==> src/rtl/blowfish128_pkg.sv <==
// Shared constants, FSM state type and direction helper for the blowfish128 subkey scheduler.
package blowfish128_pkg;

  localparam int unsigned NUM_SKEYS = 20;
  localparam int unsigned SKEY_W    = 32;
  localparam int unsigned IDX_W     = 5;

  typedef enum logic [1:0] {
    StEmpty,
    StIdle,
    StStream
  } state_e;

  // Final P index of a schedule: P20 when encrypting, P1 when decrypting.
  function automatic logic [IDX_W-1:0] last_idx(input logic enc);
    return enc ? IDX_W'(NUM_SKEYS - 1) : '0;
  endfunction

endpackage

==> src/rtl/blowfish128_skey_store.sv <==
// NUM_SKEYS x SKEY_W subkey register file: whole-array load, zeroize, combinational indexed read.
module blowfish128_skey_store
  import blowfish128_pkg::*;
(
  input  logic                        clk_i,
  input  logic                        rst_i,
  input  logic                        load_i,
  input  logic                        zero_i,
  input  logic [NUM_SKEYS*SKEY_W-1:0] load_data_i,
  input  logic [IDX_W-1:0]            rd_idx_i,
  output logic [SKEY_W-1:0]           rd_data_o
);

  logic [SKEY_W-1:0] mem_q [NUM_SKEYS];

  always_ff @(posedge clk_i) begin
    if (rst_i || zero_i) begin
      for (int i = 0; i < int'(NUM_SKEYS); i++) mem_q[i] <= '0;
    end else if (load_i) begin
      for (int i = 0; i < int'(NUM_SKEYS); i++) mem_q[i] <= load_data_i[i*SKEY_W +: SKEY_W];
    end
  end

  // Explicit compare mux keeps out-of-range indices reading zero.
  always_comb begin
    rd_data_o = '0;
    for (int i = 0; i < int'(NUM_SKEYS); i++) begin
      if (rd_idx_i == IDX_W'(i)) rd_data_o = mem_q[i];
    end
  end

endmodule

==> src/rtl/blowfish128_skey_sched.sv <==
// Captures the blowfish128 P-array and streams it to the round core, ascending or descending.
// Optional BLOWFISH128_SKEY_ZEROIZE_EN: key_flush also zeroes the store and sk_data.
module blowfish128_skey_sched
  import blowfish128_pkg::*;
(
  input  logic                        Clk,
  input  logic                        Rst,
  input  logic                        skey_ready,
  input  logic [NUM_SKEYS*SKEY_W-1:0] P_in,
  input  logic                        key_flush,
  output logic                        keys_valid,
  input  logic                        start,
  input  logic                        Encrypt,
  output logic                        sk_valid,
  input  logic                        sk_ready,
  output logic [SKEY_W-1:0]           sk_data,
  output logic [IDX_W-1:0]            sk_idx,
  output logic                        sk_last,
  output logic                        sched_done
);

  state_e            state_q, state_d;
  logic [IDX_W-1:0]  idx_q, idx_d;
  logic              enc_q, enc_d;
  logic              keys_valid_q, keys_valid_d;
  logic              sk_valid_q, sk_valid_d;
  logic [SKEY_W-1:0] sk_data_q, sk_data_d;
  logic [IDX_W-1:0]  sk_idx_q, sk_idx_d;
  logic              sk_last_q, sk_last_d;
  logic              sched_done_q, sched_done_d;
  logic              load, zero;
  logic [SKEY_W-1:0] rd_data;

  blowfish128_skey_store u_store (
    .clk_i       (Clk),
    .rst_i       (Rst),
    .load_i      (load),
    .zero_i      (zero),
    .load_data_i (P_in),
    .rd_idx_i    (idx_d),
    .rd_data_o   (rd_data)
  );

  // The store is read at the next index so sk_data can be registered with its sk_idx.
  always_comb begin
    state_d      = state_q;
    idx_d        = idx_q;
    enc_d        = enc_q;
    keys_valid_d = keys_valid_q;
    sk_valid_d   = sk_valid_q;
    sk_data_d    = sk_data_q;
    sk_idx_d     = sk_idx_q;
    sk_last_d    = sk_last_q;
    sched_done_d = 1'b0;
    load         = 1'b0;
    zero         = 1'b0;

    if (key_flush) begin
      state_d      = StEmpty;
      keys_valid_d = 1'b0;
      sk_valid_d   = 1'b0;
      sk_last_d    = 1'b0;
`ifdef BLOWFISH128_SKEY_ZEROIZE_EN
      zero         = 1'b1;
      sk_data_d    = '0;
`endif
    end else begin
      unique case (state_q)
        StEmpty: begin
          if (skey_ready) begin
            load         = 1'b1;
            keys_valid_d = 1'b1;
            state_d      = StIdle;
          end
        end
        StIdle: begin
          if (skey_ready) begin
            load = 1'b1;
          end else if (start) begin
            enc_d      = Encrypt;
            idx_d      = Encrypt ? '0 : IDX_W'(NUM_SKEYS - 1);
            state_d    = StStream;
            sk_valid_d = 1'b1;
            sk_data_d  = rd_data;
            sk_idx_d   = idx_d;
            sk_last_d  = (idx_d == last_idx(Encrypt));
          end
        end
        StStream: begin
          if (sk_valid_q && sk_ready) begin
            if (sk_last_q) begin
              sk_valid_d   = 1'b0;
              sk_last_d    = 1'b0;
              sched_done_d = 1'b1;
              state_d      = StIdle;
            end else begin
              idx_d     = enc_q ? idx_q + IDX_W'(1) : idx_q - IDX_W'(1);
              sk_data_d = rd_data;
              sk_idx_d  = idx_d;
              sk_last_d = (idx_d == last_idx(enc_q));
            end
          end
        end
        default: state_d = StEmpty;
      endcase
    end
  end

  always_ff @(posedge Clk) begin
    if (Rst) begin
      state_q      <= StEmpty;
      idx_q        <= '0;
      enc_q        <= 1'b0;
      keys_valid_q <= 1'b0;
      sk_valid_q   <= 1'b0;
      sk_data_q    <= '0;
      sk_idx_q     <= '0;
      sk_last_q    <= 1'b0;
      sched_done_q <= 1'b0;
    end else begin
      state_q      <= state_d;
      idx_q        <= idx_d;
      enc_q        <= enc_d;
      keys_valid_q <= keys_valid_d;
      sk_valid_q   <= sk_valid_d;
      sk_data_q    <= sk_data_d;
      sk_idx_q     <= sk_idx_d;
      sk_last_q    <= sk_last_d;
      sched_done_q <= sched_done_d;
    end
  end

  assign keys_valid = keys_valid_q;
  assign sk_valid   = sk_valid_q;
  assign sk_data    = sk_data_q;
  assign sk_idx     = sk_idx_q;
  assign sk_last    = sk_last_q;
  assign sched_done = sched_done_q;

endmodule

==> config.mk <==
export PLATFORM = asap7
export DESIGN_NAME = blowfish128_skey_sched
export DESIGN_NICKNAME = d
export VERILOG_FILES = /design/src/rtl/blowfish128_pkg.sv /design/src/rtl/blowfish128_skey_store.sv /design/src/rtl/blowfish128_skey_sched.sv
export SDC_FILE = /design/constraint.sdc
export NUM_CORES = 1
export LEC_CHECK = 0
export BUFFER_PORTS_ARGS = -buffer_cell BUFx2_ASAP7_75t_R
export CAP_MARGIN = 20
export CORE_ASPECT_RATIO = 0.75
export CORE_UTILIZATION = 44
export CORNER = TC
export CTS_BUF_LIST = BUFx8_ASAP7_75t_R
export DETAILED_ROUTE_END_ITERATION = 8
export PLACE_DENSITY = 0.67
export RECOVER_POWER = 100
export SETUP_SLACK_MARGIN = 15.0
export SYNTH_ARGS = -nofsm -noshare
export SYNTH_HDL_FRONTEND = slang
export SYNTH_SLANG_ARGS = --single-unit
==> constraint.sdc <==
# times in ps, capacitances in fF
create_clock -name Clk -period 760 [get_ports Clk]
set_clock_uncertainty 15 [all_clocks]
set_input_delay 152 -clock Clk [delete_from_list [all_inputs] [get_ports Clk]]
set_output_delay 152 -clock Clk [all_outputs]
set_load 2 [all_outputs]
==> results of run 1 <==
-- through the flow --
stage	instances	power, mW	hold WS, ps
floorplan	3307	1.55	41.9
global placement	3967	1.66	46.7
detailed placement	3967	1.66	46.4
CTS	4107	2.50	46.6
global route	4107	2.57	47.9
finish	4107	2.52	46.0
-- per-layer routing --
metal / track usage [%] / up-vias / routed length, um
M1: - / 13200 / -
M6: 0.274 / 0 / 34
M3: 29.4 / 3024 / 7470
M5: 5.98 / 14 / 1110
M4: 6.83 / 792 / 2110
M2: 34.4 / 21000 / 5840
M7: 0 / - / 0
-- final cells by class --
cell class	count	area, um^2
flip-flops and latches	689	201
clock inverters	35	1.75
well taps	263	7.67
clock buffers	105	18.4
multi-input cells	2174	243
fillers	5653	543
inverters	89	3.94
repair buffers	752	56.1
-- worst max path at each step --
stage                     startpoint                   end  cells past startpoint
after CTS                   idx_q[0]           sk_data[31]                     14
after floorplan                start           sk_data[14]                     14
after detailed placement    sk_ready           sk_data[30]                     13
after global placement      sk_ready           sk_data[30]                     13
final                            Rst  u_store.mem_q[0][45]                      4
after global routing             Rst  u_store.mem_q[0][80]                      4
-- layout by cell type (no fill, tap or decap), types with 23 or more instances in the layout --
| cell type | count |
|---|---|
| OAI22x1 | 41 |
| AO221x1 | 86 |
| INVx1 | 111 |
| OA211x2 | 63 |
| AO21x1 | 138 |
| OAI21x1 | 622 |
| DFFHQNx1 | 689 |
| OA22x2 | 49 |
| OR3x1 | 35 |
| NAND2x1 | 25 |
| AND2x2 | 47 |
| BUFx3 | 23 |
| AND3x1 | 66 |
| AO32x1 | 39 |
| BUFx2 | 719 |
| OA21x2 | 750 |
| BUFx8 | 105 |
| OA222x2 | 25 |
-- sequential cells by signal, indices dropped and copies added, names as in the netlist --
| register | flops |
|---|---|
| u_store.mem_q | 640 |
| sk_data | 32 |
| idx_q | 5 |
| sk_idx | 5 |
| state_q | 2 |
| enc_q | 1 |
| keys_valid | 1 |
| sched_done | 1 |
| sk_last | 1 |
| sk_valid | 1 |
-- worst max-delay path: cells and delay by family --
kind,cells,cell delay (ps)
and+or+nand+nor,1,165
AOI/OAI and AO/OA,1,70
buffers and inverters,2,322
-- cells by family after synthesis --
| logic type | synth area share [%] |
|---|---|
| fa+ha+maj | 0.0430 |
| simple gates | 5.00 |
| xor+xnor | 0.135 |
| compound gates | 46.1 |
| flops | 42.3 |
| buf+inv | 6.47 |
-- where the power goes --
| group | leakage [nW] | internal, mW | switching (mW) | total [mW] |
|---|---|---|---|---|
| clock network | 26.3 | 0.475 | 0.398 | 0.872 |
| logic | 318 | 0.222 | 0.170 | 0.392 |
| registers | 156 | 1.19 | 0.0742 | 1.26 |
==> results.py, run 1 <==
metrics = {
    "run_status": {
        "outcome": "finished with violations",
        "failed_checks": "max-capacitance violations, max-slew violations",
    },
    "sta": {
        "setup-tns-final_ps": 0,
        "period_needed_ps": 719,
        "finalWorstSetupSlack_ps": 41.0,
        "maxSlewViolCount": 776,
        "timing.fmax_ghz": 1.39,
        "hold_violations": 0,
        "setup_viol": 0,
        "fin_crit_sh_pct": 94.6,
        "rsz0062_at_grt": "no",
        "worst_pin_slew_ps": 601,
        "timing.slew.headroom_pct": -87.7,
    },
    "die": {
        "start_util_pct": 44.2,
        "die_x_um": 39.9,
        "fp.coreArea_mm2": 0.00107,
        "io_pins": 688,
        "rows": 105,
        "die_area_mm2": 0.00122,
        "die_h_um": 30.5,
    },
    "hold_path": {
        "min_path_cells": 1,
        "hold_end": "sk_idx[2]",
        "min_from": "sk_idx[2]",
        "hp-class": "flop to flop",
    },
    "route": {
        "drt_iter0_drc": 1232,
        "drc": 0,
        "drtPass1Iterations": 4,
        "vias": 38000,
        "wl_per_cell_um": 4.03,
        "ant_nets": 0,
        "routed_wl_um": 16600,
        "vias_per_cell": 9.26,
    },
    "place": {
        "dp_slack_ps": 42.0,
        "io_buffer_count": 687,
        "place_hpwl_um": 12700,
        "gp_congestion": 0.656,
        "place_area_um2": 514,
    },
    "clock_network": {
        "cts_tree": "built",
        "clock_path_buffers": 3,
        "ctsHtreeMaxLevel": 3,
        "clkTransAtPathRegs_ps": 15,
        "clock-sinks": 689,
        "numCtsBuffers": 81,
        "clock_latency_ps": 100,
        "holdBufCountCts": 0,
        "root_buffer": "BUFx8",
        "cts_setup_buffers": 0,
        "cts_resized": 0,
    },
    "critical_path": {
        "path_max_fanout": 91,
        "critPathKind": "input pin to flop",
        "path_common_cell": "BUFx2",
        "worstPathArrival_ps": 782,
        "worst_ep_required_time_ps": 823,
        "timing.rr.start": "idx_q[0]",
        "start_kind": "input pin",
        "cp_cell_sequence": "BUFx2 -> OR4x1 -> BUFx2 -> OA21x2",
        "reg2reg_to": "sk_data[30]",
        "crit_path_end_kind": "flop",
        "slowest_delay_ps": 213,
        "r2r_slack_ps": 55,
        "slowest_stage": "BUFx2",
        "r2r_cells": 13,
    },
    "synth": {
        "ys.flop_type": "DFFHQNx1",
        "synth_seq_cells": 689,
        "synth_top_area_share_pct": 42.3,
        "synth.largest_area_cell": "DFFHQNx1",
        "syn_inst": 3307,
        "yosysMostFrequentCell": "OA21x2",
        "synth_common_cells": "750 x OA21x2, 689 x DFFHQNx1, 622 x OAI21x1",
        "async_flop_share_pct": 0,
        "syn_avg_cell_area_um2": 0.144,
        "yosysSeqAreaShare_pct": 42.3,
        "synth.cell_area_um2": 475,
        "yosysWarnings": 2,
        "yosys-top-cells-area": "DFFHQNx1 42%, OA21x2 16%, OAI21x1 15%",
        "synth_nets": 3955,
        "yosysUniqueCellTypes": 41,
    },
    "grt": {
        "grt_pass1_wl_um": 22300,
        "grt_use_total_pct": 15.6,
        "grt_max_degree": 108,
        "grt_overflow": 0,
        "grt_pass1_vias": 32500,
    },
    "layout": {
        "layout-drive-gt1-share_pct": 48.2,
        "fin_nets": 4435,
        "design_area_um2": 532,
        "syn_to_final_growth_pct": 12.0,
        "fin_util_pct": 49.5,
        "n_antenna_cell": 0,
    },
    "run": {
        "maxCapViolations": 3,
    },
    "power": {
        "p_leak_nw": 499,
        "power_density_mw_per_mm2": 4740,
        "ir_worst_vdd_uv": 2180,
    },
}
Power figures use the tool's default switching activity.
==> run 2, diff against run 1 <==
==> constraint.sdc (replaced) <==
# times in ps, capacitances in fF
create_clock -name Clk -period 870 [get_ports Clk]
set_clock_uncertainty 15 [all_clocks]
set_input_delay 174 -clock Clk [delete_from_list [all_inputs] [get_ports Clk]]
set_output_delay 174 -clock Clk [all_outputs]
set_load 2 [all_outputs]
==> results.py, run 2 (synthesized netlist as in run 1, its figures left out) <==
metrics = {
    "critical_path": {
        "critPathKind": "input pin to flop",
        "worst_ep_required_time_ps": 942,
        "reg2reg_to": "sk_data[25]",
        "r2r_slack_ps": 94,
        "crit_path_end_kind": "flop",
        "path_common_cell": "BUFx2",
        "cp_cell_sequence": "BUFx2 -> OR4x1 -> BUFx2 -> OAI21x1 -> OA21x2",
        "timing.rr.start": "state_q[1]",
        "path_max_fanout": 64,
        "r2r_cells": 13,
        "start_kind": "input pin",
        "slowest_stage": "OR4x1",
        "slowest_delay_ps": 213,
        "worstPathArrival_ps": 889,
    },
    "route": {
        "drt_iter0_drc": 1019,
        "drt-m2-wl_um": 5860,
        "wl_per_cell_um": 4.04,
        "routed_wl_um": 16500,
        "vias_per_cell": 9.23,
        "wl_m3_um": 7190,
        "vias": 37800,
        "wl_m4_um": 2210,
        "drtPass1Iterations": 6,
        "drc": 0,
        "ant_nets": 0,
    },
    "sta": {
        "hold_violations": 0,
        "finalWorstSetupSlack_ps": 53.6,
        "fin_crit_sh_pct": 93.8,
        "setup_viol": 0,
        "timing.slew.headroom_pct": -82.6,
        "period_needed_ps": 816,
        "worst_pin_slew_ps": 584,
        "maxSlewViolCount": 404,
        "timing.fmax_ghz": 1.22,
        "rsz0062_at_grt": "no",
        "setup-tns-final_ps": 0,
    },
    "hold_path": {
        "hp-class": "flop to flop",
        "min_path_cells": 1,
        "hold_end": "sk_idx[2]",
        "min_from": "sk_idx[2]",
    },
    "clock_network": {
        "numCtsBuffers": 82,
        "clock-sinks": 689,
        "cts_setup_buffers": 0,
        "holdBufCountCts": 0,
        "cts_resized": 0,
        "clkTransAtPathRegs_ps": 15,
        "clock_latency_ps": 99,
        "ctsHtreeMaxLevel": 3,
        "root_buffer": "BUFx8",
        "cts_tree": "built",
        "clock_path_buffers": 3,
    },
    "die": {
        "die_h_um": 30.5,
        "die_area_mm2": 0.00122,
        "io_pins": 688,
        "fp.coreArea_mm2": 0.00107,
        "die_x_um": 39.9,
        "rows": 105,
        "start_util_pct": 44.2,
    },
    "power": {
        "switching_share_pct": 25.8,
        "seq_power_share_pct": 50.6,
        "power_frac_comb_pct": 15.4,
        "power.net_switching_mw": 0.561,
        "p_clk_share_pct": 33.9,
        "ir_worst_vdd_uv": 2070,
        "p_leak_nw": 499,
        "p_int_mw": 1.61,
        "total_power_mw": 2.17,
        "power_density_mw_per_mm2": 4090,
    },
    "layout": {
        "fin_nets": 4428,
        "largest_reg_flops": 640,
        "layout-drive-gt1-share_pct": 48.0,
        "layout_common_cells": "750 x OA21x2, 707 x BUFx2, 689 x DFFHQNx1",
        "layout.cells.non_filler": 4093,
        "layout_commonest_cell": "OA21x2",
        "syn_to_final_growth_pct": 11.8,
        "multiInputGateArea_um2": 243,
        "design_area_um2": 531,
        "n_antenna_cell": 0,
        "seq_area_um2": 201,
        "fillers": 5532,
        "regMostFlops": "u_store.mem_q",
    },
    "grt": {
        "busiest_layer": "M2",
        "grt_max_degree": 135,
        "grtUsagem2_pct": 34.7,
        "grt_use_total_pct": 15.6,
        "grt_util_m4_pct": 7.30,
        "grt_pass1_vias": 32300,
        "use_m3_pct": 28.2,
        "grt_pass1_wl_um": 22400,
        "grt_overflow": 0,
    },
    "place": {
        "dp.cells": 3959,
        "place_area_um2": 513,
        "place_hpwl_um": 12700,
        "dp_slack_ps": 61.1,
        "io_buffer_count": 687,
        "gp_congestion": 0.644,
    },
    "run_status": {
        "failed_checks": "max-capacitance violations, max-slew violations",
        "outcome": "finished with violations",
    },
    "run": {
        "maxCapViolations": 1,
    },
}
==> run 2: cell types whose count changed in the layout (fill, tap and decap cells not counted), sizes merged <==
cell	change
BUF	-15
INV	+1
==> run 2: worst max-delay path by stage <==
stage | depth (start not counted) | from | slack (ps) | to
after floorplan | 14 | start | 249 | sk_data[14]
after global placement | 12 | skey_ready | 72 | sk_data[20]
after detailed placement | 12 | skey_ready | 61 | sk_data[20]
after CTS | 13 | state_q[1] | 154 | sk_data[20]
after global routing | 5 | Rst | 70 | u_store.mem_q[0][573]
final | 5 | Rst | 54 | u_store.mem_q[0][546]
==> run 2: final cells by class <==
| cell class | instances | share of cell area (%) |
|---|---|---|
| clock inverter | 36 | 0.362 |
| multi-input combinational | 2174 | 45.8 |
| timing repair buffer | 744 | 10.6 |
| inverter | 89 | 0.741 |
| tap | 263 | 1.44 |
| sequential | 689 | 37.8 |
| clock buffer | 98 | 3.23 |
==> run 2: power groups by stage <==
stage	clock network [mW]	logic, mW	registers, mW
after floorplan	0	0.243	1.11
after global placement	0	0.324	1.13
after detailed placement	0	0.326	1.13
after CTS	0.735	0.327	1.10
after global routing	0.768	0.344	1.10
final	0.737	0.335	1.10
==> run 2: critical path, delay by kind of cell <==
| family | cells | cell delay [ps] |
|---|---|---|
| compound gates | 2 | 68 |
| buf+inv | 2 | 330 |
| simple gates | 1 | 213 |
==> run 2: metrics by stage <==
stage                     hold WS [ps]  utilization [%]
after detailed placement          48.4             47.7
final                             48.1             49.4
after global placement            48.0             47.7
after floorplan                   41.9                -
after global routing              51.6             49.4
after CTS                         48.5             49.5
==> run 2: layer usage <==
| metal | up-vias | share of wire (%) |
|---|---|---|
| M1 | 13200 | - |
| M2 | 20600 | 35 |
| M3 | 3144 | 43 |
| M4 | 785 | 13 |
| M5 | 14 | 7.5 |
| M6 | 2 | 0.030 |
| M7 | - | 0.085 |
==> run 3, diff against run 2 <==
--- a/config.mk
+++ b/config.mk
@@ -12,8 +12,10 @@
 export CORNER = TC
 export CTS_BUF_LIST = BUFx8_ASAP7_75t_R
 export DETAILED_ROUTE_END_ITERATION = 8
+export MAX_ROUTING_LAYER = M5
 export PLACE_DENSITY = 0.67
 export RECOVER_POWER = 100
+export REMOVE_ABC_BUFFERS = 1
 export SETUP_SLACK_MARGIN = 15.0
 export SYNTH_ARGS = -nofsm -noshare
 export SYNTH_HDL_FRONTEND = slang
==> results.py, run 3 (synthesized netlist as in run 1, its figures left out) <==
metrics = {
    "run_status": {
        "outcome": "finished with violations",
        "failed_checks": "max-capacitance violations, max-slew violations",
    },
    "sta": {
        "finalWorstSetupSlack_ps": 73.6,
        "maxSlewViolCount": 1010,
        "fin_crit_sh_pct": 91.5,
        "setup_viol": 0,
        "worst_pin_slew_ps": 649,
        "hold_violations": 0,
        "whs_ps": 44.8,
        "period_needed_ps": 796,
        "rsz0062_at_grt": "no",
        "setup-tns-final_ps": 0,
        "timing.fmax_ghz": 1.26,
        "timing.slew.headroom_pct": -103,
    },
    "critical_path": {
        "reg2reg_to": "sk_data[8]",
        "crit_path_end_kind": "flop",
        "critPathKind": "flop to flop",
        "r2r_cells": 12,
        "worstPathArrival_ps": 855,
        "start_kind": "flop",
        "timing.rr.start": "state_q[1]",
        "r2r_slack_ps": 74,
        "path_max_fanout": 26,
        "worst_ep_required_time_ps": 929,
    },
    "layout": {
        "layout_common_cells": "750 x OA21x2, 710 x BUFx2, 689 x DFFHQNx1",
        "fin_nets": 4430,
        "layout.cells.non_filler": 4110,
        "layout-drive-gt1-share_pct": 47.9,
        "layout_commonest_cell": "OA21x2",
        "largest_reg_flops": 640,
        "fillers": 5518,
        "regMostFlops": "u_store.mem_q",
        "fin_util_pct": 49.5,
        "design_area_um2": 532,
        "n_antenna_cell": 0,
        "syn_to_final_growth_pct": 12.0,
    },
    "clock_network": {
        "ctsHtreeMaxLevel": 3,
        "clkTransAtPathRegs_ps": 16,
        "numCtsBuffers": 81,
        "cts_resized": 0,
        "cts_setup_buffers": 0,
        "clock-sinks": 689,
        "root_buffer": "BUFx8",
        "holdBufCountCts": 0,
        "clock_path_buffers": 3,
        "clock_latency_ps": 98,
        "cts_tree": "built",
    },
    "grt": {
        "grt_max_degree": 131,
        "grt_pass1_vias": 32000,
        "grt_pass1_wl_um": 20200,
        "grt_overflow": 0,
        "grt_use_total_pct": 17.6,
    },
    "hold_path": {
        "min_path_cells": 1,
        "hold_end": "sk_idx[2]",
        "min_from": "sk_idx[2]",
        "hp-class": "flop to flop",
    },
    "route": {
        "vias_per_cell": 8.90,
        "ant_nets": 0,
        "routed_wl_um": 14400,
        "drc": 0,
        "drt_iter0_drc": 1221,
        "vias": 36600,
        "wl_per_cell_um": 3.50,
        "drtPass1Iterations": 4,
    },
    "place": {
        "dp.cells": 3961,
        "io_buffer_count": 687,
        "gp_congestion": 0.663,
        "place_area_um2": 513,
        "dp_slack_ps": 91.1,
        "place_hpwl_um": 10200,
    },
    "die": {
        "io_pins": 688,
        "die_area_mm2": 0.00122,
        "rows": 105,
        "die_h_um": 30.5,
        "die_x_um": 39.9,
        "fp.coreArea_mm2": 0.00107,
        "start_util_pct": 44.2,
    },
    "power": {
        "p_leak_nw": 499,
        "power_density_mw_per_mm2": 4100,
        "ir_worst_vdd_uv": 1960,
        "total_power_mw": 2.18,
    },
    "run": {
        "maxCapViolations": 6,
    },
}
-- run 3: how the worst max path moves through the flow --
| stage | startpoint | endpoint | slack, ps | cells after the start |
|---|---|---|---|---|
| final | state_q[1] | sk_data[8] | 74 | 12 |
| after CTS | idx_q[0] | sk_data[30] | 145 | 13 |
| after global placement | sk_ready | sk_data[14] | 106 | 12 |
| after floorplan | skey_ready | u_store.mem_q[0][0] | -4659 | 3 |
| after global routing | state_q[1] | sk_data[8] | 67 | 12 |
| after detailed placement | sk_ready | sk_data[14] | 91 | 12 |
-- run 3: metal layers --
metal  vias up  GRT usage (%)  routed length (um)
M1       13200              -                   -
M2       20100           31.1                5360
M3        2589           26.7                6740
M4         673           4.43                1540
M5           0           4.02                 727
M6           0              -                   0
M7           -              -                   0
-- run 3: cell type report --
class	count	area, um^2	share of cell area (%)
multi-input cells	2174	243	45.8
inverters	89	3.94	0.740
clock inverters	49	2.52	0.474
repair buffers	747	56.1	10.5
clock buffers	99	17.3	3.26
flip-flops and latches	689	201	37.8
well taps	263	7.67	1.44
-- run 3: worst max-delay path: stages (launching register included) --
cell	delay [ps]
DFFHQNx1	73
BUFx2	59
INVx1	44
OR4x1	38
AO21x1	90
AO22x1	75
BUFx2	53
AND3x1	99
NAND2x1	76
OA211x2	69
AO21x1	29
AO21x1	26
AOI221x1	14
-- run 3: power by group --
part	internal (mW)	switching, mW
clock	0.396	0.350
combinational	0.204	0.143
sequential	1.04	0.0535
